`src/rtl/ula_pkg.sv`:
```
// ula_pkg: opcodes, FSM states and flag bit positions shared by the sequential ALU
package ula_pkg;
   localparam logic [3:0] OP_ADD  = 4'h0;
   localparam logic [3:0] OP_SUB  = 4'h1;
   localparam logic [3:0] OP_AND  = 4'h2;
   localparam logic [3:0] OP_OR   = 4'h3;
   localparam logic [3:0] OP_NOT  = 4'h4;
   localparam logic [3:0] OP_SHR  = 4'h5;
   localparam logic [3:0] OP_SHL  = 4'h6;
   localparam logic [3:0] OP_PASS = 4'h7;
   localparam logic [3:0] OP_XOR  = 4'h8;
   localparam logic [3:0] OP_SAR  = 4'h9;
   localparam logic [3:0] OP_MUL  = 4'hA;
   localparam logic [3:0] OP_MULH = 4'hB;
   localparam logic [3:0] OP_CMP  = 4'hC;
   localparam int FLAG_N = 3;
   localparam int FLAG_Z = 2;
   localparam int FLAG_C = 1;
   localparam int FLAG_V = 0;
   typedef enum logic [1:0] {OCIOSO, EXECUTA, FIM} state_t;
endpackage

```
`src/rtl/ula_mul_seq.sv`:
```
// ula_mul_seq: WIDTH-cycle unsigned shift-add multiplier, one-cycle done pulse when the product is ready
module ula_mul_seq #(
   parameter int WIDTH = 16
) (
   input  logic               clock,
   input  logic               resetn,
   input  logic               start,
   input  logic [WIDTH-1:0]   a,
   input  logic [WIDTH-1:0]   b,
   output logic [2*WIDTH-1:0] product,
   output logic               done
);
   localparam int CW = $clog2(WIDTH) + 1;
   logic [2*WIDTH-1:0] acc_q, acc_d;
   logic [WIDTH-1:0]   a_q, a_d;
   logic [CW-1:0]      cnt_q, cnt_d;
   logic               done_q, done_d;
   logic [WIDTH:0]     sum;
   // multiplier bits sit in the low half and are consumed LSB first while partial sums enter the top
   always_comb begin
      sum    = {1'b0, acc_q[2*WIDTH-1:WIDTH]} + (acc_q[0] ? {1'b0, a_q} : '0);
      acc_d  = start ? {{WIDTH{1'b0}}, b} : cnt_q != '0 ? {sum, acc_q[WIDTH-1:1]} : acc_q;
      a_d    = start ? a : a_q;
      cnt_d  = start ? CW'(WIDTH) : cnt_q != '0 ? cnt_q - CW'(1) : cnt_q;
      done_d = !start && cnt_q == CW'(1);
   end
   // state registers, cleared asynchronously so a reset drops any product in flight
   always_ff @(posedge clock or negedge resetn) begin
      if (!resetn) begin
         acc_q  <= '0;
         a_q    <= '0;
         cnt_q  <= '0;
         done_q <= 1'b0;
      end else begin
         acc_q  <= acc_d;
         a_q    <= a_d;
         cnt_q  <= cnt_d;
         done_q <= done_d;
      end
   end
   assign product = acc_q;
   assign done    = done_q;
endmodule

```
`src/rtl/ula_seq.sv`:
```
// ula_seq: multi-cycle ALU with start/busy/done handshake, bit-serial shifts, shift-add multiply and N/Z/C/V flags
module ula_seq
   import ula_pkg::*;
#(
   parameter int WIDTH = 16,
   localparam int SHW = $clog2(WIDTH)
) (
   input  logic             clock,
   input  logic             resetn,
   input  logic             inicio,
   input  logic [3:0]       select,
   input  logic [WIDTH-1:0] X,
   input  logic [WIDTH-1:0] Y,
   output logic [WIDTH-1:0] resultado,
   output logic             N,
   output logic             Z,
   output logic             C,
   output logic             V,
   output logic             ocupado,
   output logic             pronto
);
   state_t             state_q, state_d;
   logic [3:0]         op_q, op_d;
   logic [WIDTH-1:0]   x_q, x_d, y_q, y_d, res_q, res_d, r;
   logic [SHW-1:0]     cnt_q, cnt_d;
   logic [3:0]         flg_q, flg_d;
   logic               sc_q, sc_d, ocupado_q, ocupado_d, pronto_q, pronto_d;
   logic               accept, finish, is_shift, is_mul, mul_done, rc, rv;
   logic [WIDTH:0]     add_s, sub_s;
   logic [2*WIDTH-1:0] prod;
   ula_mul_seq #(.WIDTH(WIDTH)) u_mul (
      .clock  (clock),
      .resetn (resetn),
      .start  (accept && (select == OP_MUL || select == OP_MULH)),
      .a      (X),
      .b      (Y),
      .product(prod),
      .done   (mul_done)
   );
   // result and C/V of the latched operation, evaluated in the last EXECUTA cycle
   always_comb begin
      add_s = {1'b0, x_q} + {1'b0, y_q};
      sub_s = {1'b0, x_q} + {1'b0, ~y_q} + {{WIDTH{1'b0}}, 1'b1};
      r     = x_q;
      rc    = 1'b0;
      rv    = 1'b0;
      case (op_q)
         OP_ADD: begin
            r  = add_s[WIDTH-1:0];
            rc = add_s[WIDTH];
            rv = (x_q[WIDTH-1] == y_q[WIDTH-1]) && (add_s[WIDTH-1] != x_q[WIDTH-1]);
         end
         OP_SUB, OP_CMP: begin
            r  = sub_s[WIDTH-1:0];
            rc = sub_s[WIDTH];
            rv = (x_q[WIDTH-1] != y_q[WIDTH-1]) && (sub_s[WIDTH-1] != x_q[WIDTH-1]);
         end
         OP_AND:                 r = x_q & y_q;
         OP_OR:                  r = x_q | y_q;
         OP_NOT:                 r = ~x_q;
         OP_XOR:                 r = x_q ^ y_q;
         OP_SHR, OP_SHL, OP_SAR: rc = sc_q;
         OP_MUL: begin
            r  = prod[WIDTH-1:0];
            rv = |prod[2*WIDTH-1:WIDTH];
         end
         OP_MULH:                r = prod[2*WIDTH-1:WIDTH];
         default:                r = x_q;
      endcase
   end
   // next-state: accept in OCIOSO/FIM, step shifts in EXECUTA, commit result/flags only on completion
   always_comb begin
      is_shift  = op_q == OP_SHR || op_q == OP_SHL || op_q == OP_SAR;
      is_mul    = op_q == OP_MUL || op_q == OP_MULH;
      accept    = inicio && state_q != EXECUTA;
      finish    = state_q == EXECUTA && (is_shift ? cnt_q == '0 : is_mul ? mul_done : 1'b1);
      state_d   = accept ? EXECUTA : finish ? FIM : state_q == FIM ? OCIOSO : state_q;
      ocupado_d = state_d == EXECUTA;
      pronto_d  = state_d == FIM;
      op_d      = accept ? select : op_q;
      y_d       = accept ? Y : y_q;
      x_d       = x_q;
      cnt_d     = cnt_q;
      sc_d      = sc_q;
      res_d     = res_q;
      flg_d     = flg_q;
      if (accept) begin
         x_d   = X;
         cnt_d = Y[SHW-1:0];
         sc_d  = 1'b0;
      end else if (state_q == EXECUTA && is_shift && cnt_q != '0) begin
         x_d   = op_q == OP_SHL ? {x_q[WIDTH-2:0], 1'b0} :
                 {op_q == OP_SAR && x_q[WIDTH-1], x_q[WIDTH-1:1]};
         sc_d  = op_q == OP_SHL ? x_q[WIDTH-1] : x_q[0];
         cnt_d = cnt_q - SHW'(1);
      end
      if (finish) begin
         res_d         = op_q == OP_CMP ? res_q : r;
         flg_d[FLAG_N] = r[WIDTH-1];
         flg_d[FLAG_Z] = r == '0;
         flg_d[FLAG_C] = rc;
         flg_d[FLAG_V] = rv;
      end
   end
   // FSM and datapath registers with registered handshake outputs
   always_ff @(posedge clock or negedge resetn) begin
      if (!resetn) begin
         state_q   <= OCIOSO;
         op_q      <= '0;
         x_q       <= '0;
         y_q       <= '0;
         cnt_q     <= '0;
         sc_q      <= 1'b0;
         res_q     <= '0;
         flg_q     <= '0;
         ocupado_q <= 1'b0;
         pronto_q  <= 1'b0;
      end else begin
         state_q   <= state_d;
         op_q      <= op_d;
         x_q       <= x_d;
         y_q       <= y_d;
         cnt_q     <= cnt_d;
         sc_q      <= sc_d;
         res_q     <= res_d;
         flg_q     <= flg_d;
         ocupado_q <= ocupado_d;
         pronto_q  <= pronto_d;
      end
   end
   assign resultado = res_q;
   assign N         = flg_q[FLAG_N];
   assign Z         = flg_q[FLAG_Z];
   assign C         = flg_q[FLAG_C];
   assign V         = flg_q[FLAG_V];
   assign ocupado   = ocupado_q;
   assign pronto    = pronto_q;
endmodule

```
`config.mk`:
```
export PLATFORM = ihp-sg13g2
export DESIGN_NAME = ula_seq
export DESIGN_NICKNAME = d
export VERILOG_FILES = /design/src/rtl/ula_pkg.sv /design/src/rtl/ula_mul_seq.sv /design/src/rtl/ula_seq.sv
export SDC_FILE = /design/constraint.sdc
export NUM_CORES = 1
export LEC_CHECK = 0
export BUFFER_PORTS_ARGS = -buffer_cell sg13g2_buf_1
export CORE_ASPECT_RATIO = 1.4
export CORE_MARGIN = 24
export CORE_UTILIZATION = 50
export CTS_CLUSTER_DIAMETER = 100
export DETAILED_ROUTE_END_ITERATION = 10
export PLACE_DENSITY = 0.68
export SYNTH_ARGS = -nofsm -noshare
export SYNTH_HDL_FRONTEND = slang
export SYNTH_SLANG_ARGS = --single-unit
```
`constraint.sdc`:
```
create_clock -name clock -period 2.7 [get_ports clock]
set_input_delay 0.54 -clock clock [delete_from_list [all_inputs] [get_ports clock]]
set_output_delay 0.54 -clock clock [all_outputs]
set_load 0.005 [all_outputs]
```
==> results.py, run 1 <==
metrics = {
    "cts": {
        "path_clk_slew_ps": 20,
        "numCtsBuffers": 49,
        "cts_tree": "built",
        "htreeDepth": 5,
        "cts_max_path_buffers": 3,
        "clock_latency_ps": 380,
        "cts-resized-gates": 0,
        "cts_setup_buffers": 0,
        "cts-root-buf": "buf_8",
        "cts_hold_buf": 0,
        "cts_sinks": 119,
    },
    "synthesis": {
        "avgSynthCellArea_sq_um": 13.1,
        "netlist.area_leader.share_pct": 34.4,
        "synth_nets": 1330,
        "syn_area_sq_mm": 0.0170,
        "synth_area_leaders": "dfrbpq_1, o21ai_1, nand2_1",
        "synth_ff_type": "dfrbpq_1",
        "synth_top_cell_by_area": "dfrbpq_1",
        "ys_top_cells_by_count": "nand2_1, o21ai_1, a21oi_1, dfrbpq_1, buf_1",
        "syn_inst": 1291,
        "synth_most_common_cell": "nand2_1",
        "yosysWarnings": 1,
        "ys_types": 35,
        "synth_seq_cells": 119,
        "seq_area_frac_synth_pct": 34.4,
    },
    "placement": {
        "gp_congestion": 0.522,
        "post-dp-hpwl_um": 31100,
        "placed_area_sq_mm": 0.0172,
        "port_buffers": 60,
    },
    "routing": {
        "drtIter0Drc": 744,
        "ant_nets": 0,
        "dr.pass1.iters": 5,
        "drc": 0,
        "vias": 9519,
        "drt_wl_total_um": 39000,
        "detail_route.wl_per_cell_um": 27.7,
        "metal4_length_um": 3230,
        "wl_metal2_um": 20100,
        "viasPerCell": 6.78,
        "wl_metal3_um": 15600,
    },
    "global_route": {
        "grtUsageTotal_pct": 9.60,
        "grt_pass1_vias": 9053,
        "antenna_found_initial": 0,
        "grt_overflow": 0,
        "grt_pass1_wl_um": 60100,
        "grt_max_degree": 17,
    },
    "final_layout": {
        "syn_to_final_growth_pct": 10.8,
        "register_area_sq_mm": 0.00583,
        "fillCellCount": 1935,
        "fin_area_sq_mm": 0.0188,
        "insertedDiodeCount": 0,
        "drive_gt1_share_pct": 4.98,
        "multi_input_area_sq_mm": 0.00980,
        "nNetsFinal": 1437,
    },
    "timing": {
        "setup_violations": 0,
        "hold_viol": 0,
        "drv_fanout": 1,
        "final_max_slew_viol_count": 0,
        "clock.fmax_mhz": 414,
        "rsz0062_at_grt": "no",
        "worstMarginPinSlew_ps": 420,
        "finClkSkew_ps": 19.7,
        "finalCritPeriodShare_pct": 89.4,
        "tns_ps": 0,
        "slew_headroom_pct": 83.2,
        "fin_crit_ps": 2410,
        "holdWs_ps": 287,
    },
    "floorplanning": {
        "start_util_pct": 50.6,
        "coreArea_sq_mm": 0.0335,
        "rows": 57,
        "fp.dieArea_sq_mm": 0.0542,
        "pin_count": 61,
        "tapCellCount": 0,
        "die_w_um": 204,
        "die_h_um": 266,
    },
    "min_path": {
        "hp-start": "flg_q[2]",
        "worstHoldPathType": "reg2reg",
    },
    "setup_path": {
        "crit_fanout": 8,
        "startpoint_type": "register",
        "end_kind": "register",
        "cp.required_ps": 2940,
        "crit_start": "x_q[3]",
        "arrival_ps": 2660,
        "r2r_start": "x_q[3]",
        "timing_worst_setup_path_type": "reg2reg",
    },
    "power_and_ir_drop": {
        "max-vdd-ir-drop_mv": 9.83,
        "powerDensity_mw_per_mm2": 656,
        "p_leak_uw": 1.01,
    },
    "outcome": {
        "violations": "max-fanout violations",
        "status": "finished with violations",
    },
    "run": {
        "drv_cap": 0,
    },
}
cell type report:
type	instances	share of cell area [%]
Sequential cell	119	31.0
Timing Repair Buffer	188	7.34
Inverter	43	1.25
Multi-Input combinational cell	997	52.1
Clock buffer	49	8.00
Clock inverter	9	0.261
sequential cells by signal (all words and copies together), names as in the netlist, 5 cells and up:
| register | cells |
|---|---|
| u_mul.product | 32 |
| x_q | 16 |
| y_q | 16 |
| u_mul.cnt_q | 5 |
| resultado | 16 |
| u_mul.a_q | 16 |
final timing paths:
check                               endpoint  slack (ps)  cells past startpoint
hold / removal                      flg_q[2]         290                      2
hold reg to reg                     flg_q[2]         290                      2
min in group asynchronous  u_mul.product[17]         580                      1
max in group asynchronous            x_q[15]        1550                      4
setup reg to reg                    flg_q[2]         290                     11
setup / recovery                    flg_q[2]         290                     11
where the power goes:
part	switching, uW	internal, uW
clock	704	1760
combinational	3390	2250
sequential	598	3620
cell usage in the layout, fill, tap and decap left out, drive strengths merged, types with 24 or more instances in the layout:
cell	n
nand2b	24
o21ai	161
nand3	49
a221oi	32
buf	237
xnor2	28
nand2	179
and2	43
dfrbpq	119
inv	52
mux2	50
nor3	37
a21o	24
nor2	93
a21oi	134
routing by layer:
layer / vias to the layer above / part of all wire [%] / global-route usage (%)
Metal1: 4787 / - / -
Metal2: 4302 / 52 / 25.8
Metal3: 421 / 40 / 13.3
Metal4: 9 / 8.3 / 0.823
Metal5: - / 0.15 / 0
stage by stage:
| step | worst slack, ps | std cells | util (%) | total power [uW] |
|---|---|---|---|---|
| after floorplan | 729 | 1291 | - | 8470 |
| after CTS | 338 | 1405 | 56.1 | 12300 |
| after global routing | 72.6 | 1405 | 56.1 | 13200 |
| after global placement | 363 | 1347 | 51.5 | 9720 |
| final | 286 | 1405 | 56.1 | 12300 |
| after detailed placement | 327 | 1347 | 51.5 | 9790 |
worst max-delay path, stage by stage, from the launching register on:
cell and delay (ps):
dfrbpq_1 290, buf_1 210, nand2b_1 130, o21ai_1 170
nor2_2 130, a22oi_1 210, o21ai_1 200, a221oi_1 370
or4_1 190, and4_1 170, nand4_1 130, o21ai_1 100
kinds of logic after synthesis:
family / share of synthesized area [%]
simple gates: 26.9
compound gates: 21.9
buf+inv: 7.85
flops: 34.4
mux: 5.35
xor+xnor: 3.68
Note: power is estimated with default switching activity, not from simulation.
==> inputs of run 2 (changes only) <==
Settings changed: ABC_AREA set to 1, PLACE_DENSITY 0.68 to 0.69.
==> results.py, run 2 <==
metrics = {
    "timing": {
        "drv_fanout": 1,
        "slew_headroom_pct": 83.1,
        "finalCritPeriodShare_pct": 92.1,
        "worstMarginPinSlew_ps": 425,
        "finClkSkew_ps": 12.5,
        "fin_crit_ps": 2490,
        "clock.fmax_mhz": 402,
        "final_max_slew_viol_count": 0,
        "setup_violations": 0,
        "hold_viol": 0,
    },
    "routing": {
        "viasPerCell": 6.15,
        "detail_route.wl_per_cell_um": 25.7,
        "dr.pass1.iters": 4,
        "drt_wl_total_um": 31400,
        "ant_nets": 0,
        "drtIter0Drc": 459,
        "vias": 7532,
        "drc": 0,
    },
    "final_layout": {
        "syn_to_final_growth_pct": 13.3,
        "drive_gt1_share_pct": 10.5,
        "nNetsFinal": 1256,
        "layout_common_cells": "nand2_1, buf_1, inv_1",
        "insertedDiodeCount": 0,
        "largest_reg_flops": 32,
        "finalNonFillerCells": 1224,
        "layout_commonest_cell": "nand2_1",
    },
    "min_path": {
        "whs_path_depth": 1,
        "hp-start": "u_mul.cnt_q[1]",
        "min_to": "u_mul.done",
        "worstHoldPathType": "reg2reg",
    },
    "floorplanning": {
        "pin_count": 61,
        "die_w_um": 191,
        "rows": 52,
        "start_util_pct": 51.1,
        "tapCellCount": 0,
        "coreArea_sq_mm": 0.0281,
        "fp.dieArea_sq_mm": 0.0475,
        "die_h_um": 249,
    },
    "setup_path": {
        "r2r_end": "flg_q[2]",
        "crit_start": "op_q[3]",
        "reg2regPathDepth": 24,
        "slowest_stage": "nand4_1",
        "startpoint_type": "register",
        "r2r_slack_ps": 210,
        "cp.required_ps": 2950,
        "r2r_start": "op_q[3]",
        "arrival_ps": 2740,
        "crit_fanout": 6,
        "end_kind": "register",
        "path_common_cell": "nor2_1",
        "cp_cell_sequence": "inv_1 > nor2_2 > nand2_1 > nand2_2 > inv_2 > nand2_1 > o21ai_1 > a221oi_1 > nand4_1 > nor3_2 > nand2_1 > nor2_1 > nand3_1 > nor2_1 > nand2b_1 > nor2_1 > nand3_1 > nor2_1 > nand3_1 > nor2_1 > nor2b_1 > nor2b_1 > nand3_1 > nand2_1",
        "cpPeakStageDelay_ps": 230,
        "timing_worst_setup_path_type": "reg2reg",
    },
    "synthesis": {
        "ys_top_cells_by_count": "nand2_1, inv_1, dfrbpq_1, nor2_1, o21ai_1",
        "synth_area_leaders": "dfrbpq_1, nand2_1, o21ai_1",
        "netlist.area_leader.share_pct": 40.6,
        "seq_area_frac_synth_pct": 40.6,
        "ys_types": 34,
        "synth_ff_type": "dfrbpq_1",
        "avgSynthCellArea_sq_um": 13.3,
        "syn_area_sq_mm": 0.0144,
        "synth_nets": 1122,
        "synth_seq_cells": 119,
        "yosysWarnings": 1,
        "synth_most_common_cell": "nand2_1",
        "synth_top_cell_by_area": "dfrbpq_1",
        "syn_inst": 1083,
    },
    "cts": {
        "path_clk_slew_ps": 20,
        "htreeDepth": 5,
        "numCtsBuffers": 49,
        "cts_sinks": 119,
        "cts-root-buf": "buf_8",
        "cts_tree": "built",
        "cts_max_path_buffers": 3,
        "clock_latency_ps": 370,
    },
    "power_and_ir_drop": {
        "total_power_uw": 10400,
        "p_leak_uw": 0.835,
        "powerDensity_mw_per_mm2": 642,
        "max-vdd-ir-drop_mv": 6.66,
    },
    "outcome": {
        "violations": "max-fanout violations",
        "status": "finished with violations",
    },
    "placement": {
        "dp_cells": 1165,
        "post-dp-hpwl_um": 25000,
        "gp_congestion": 0.515,
        "port_buffers": 60,
    },
    "global_route": {
        "grt_max_degree": 17,
        "antenna_found_initial": 0,
        "grtUsageTotal_pct": 8.88,
        "grt_pass1_wl_um": 48400,
        "grt_pass1_vias": 7320,
        "grt_overflow": 0,
    },
    "run": {
        "drv_cap": 0,
    },
}
[run 2: cell types whose count changed after synthesis, moves of 23 or more]
cell / delta
a21oi_1: -47
buf_2: -24
nand3_1: +36
mux2_1: -27
buf_1: -63
nand2_2: +52
o21ai_1: -53
and2_1: -39
nor3_1: -23
inv_1: +84
a221oi_1: -23
[run 2: where the power goes]
group	switching, uW	internal (uW)
clock	717	1760
combinational	2420	1470
sequential	463	3600
[run 2: repair_timing]
action | 4_1_cts | 5_1_grt
hold buffers | 0 | 0
gates resized for setup | 0 | 5
setup buffers | 0 | 1
setup endpoints to repair | 0 | 2
[run 2: cells by family (layout without fill, tap and decap cells)]
logic type      count (synthesis)  count (layout)  synth area share, %
simple gates                  507             507                 29.8
compound gates                240             240                 16.2
buf+inv                       186             327                 9.71
flops                         119             119                 40.6
mux                            23              23                 2.91
xor+xnor                        8               8                0.809
[run 2: critical path, delay by kind of cell, from the launching register on]
| kind | cells | cell delay, ps |
|---|---|---|
| flops | 1 | 220 |
| simple gates | 20 | 1830 |
| buf+inv | 2 | 130 |
| compound gates | 2 | 170 |
[run 2: through the flow]
| stage | instance area (sq um) | TNS, ps | util [%] | hold slack [ps] | setup WS [ps] |
|---|---|---|---|---|---|
| 4_1_cts | 16200 | 0 | 57.8 | 290 | 99.3 |
| 3_3_place_gp | 14700 | 0 | 52.2 | 282 | 136 |
| 6_report | 16300 | 0 | 57.8 | 290 | 212 |
| 5_1_grt | 16300 | -4.52 | 57.8 | 311 | -4.52 |
| 3_5_place_dp | 14700 | 0 | 52.2 | 282 | 116 |
| 2_1_floorplan | 14400 | 0 | - | 270 | 640 |
[run 2: routing by layer]
layer	part of all wire, %	routed length [um]	vias to the layer above	global-route usage [%]
Metal5	0.041	13	-	0
Metal4	6.0	1870	4	0.551
Metal3	43	13600	255	13.5
Metal2	51	16000	3332	22.4
Metal1	-	-	3941	-
[run 2: layout make-up]
class	instances	area [sq um]
timing repair buffer	136	989
clock buffer	49	1500
multi-input combinational	778	7150
sequential	119	5830
fill	1590	11900
inverter	133	744
clock inverter	9	49.0
[run 2: worst max path at each step]
stage                         end
floorplan           resultado[15]
global placement         flg_q[2]
detailed placement       flg_q[2]
CTS                      flg_q[2]
global route             flg_q[2]
finish                   flg_q[2]
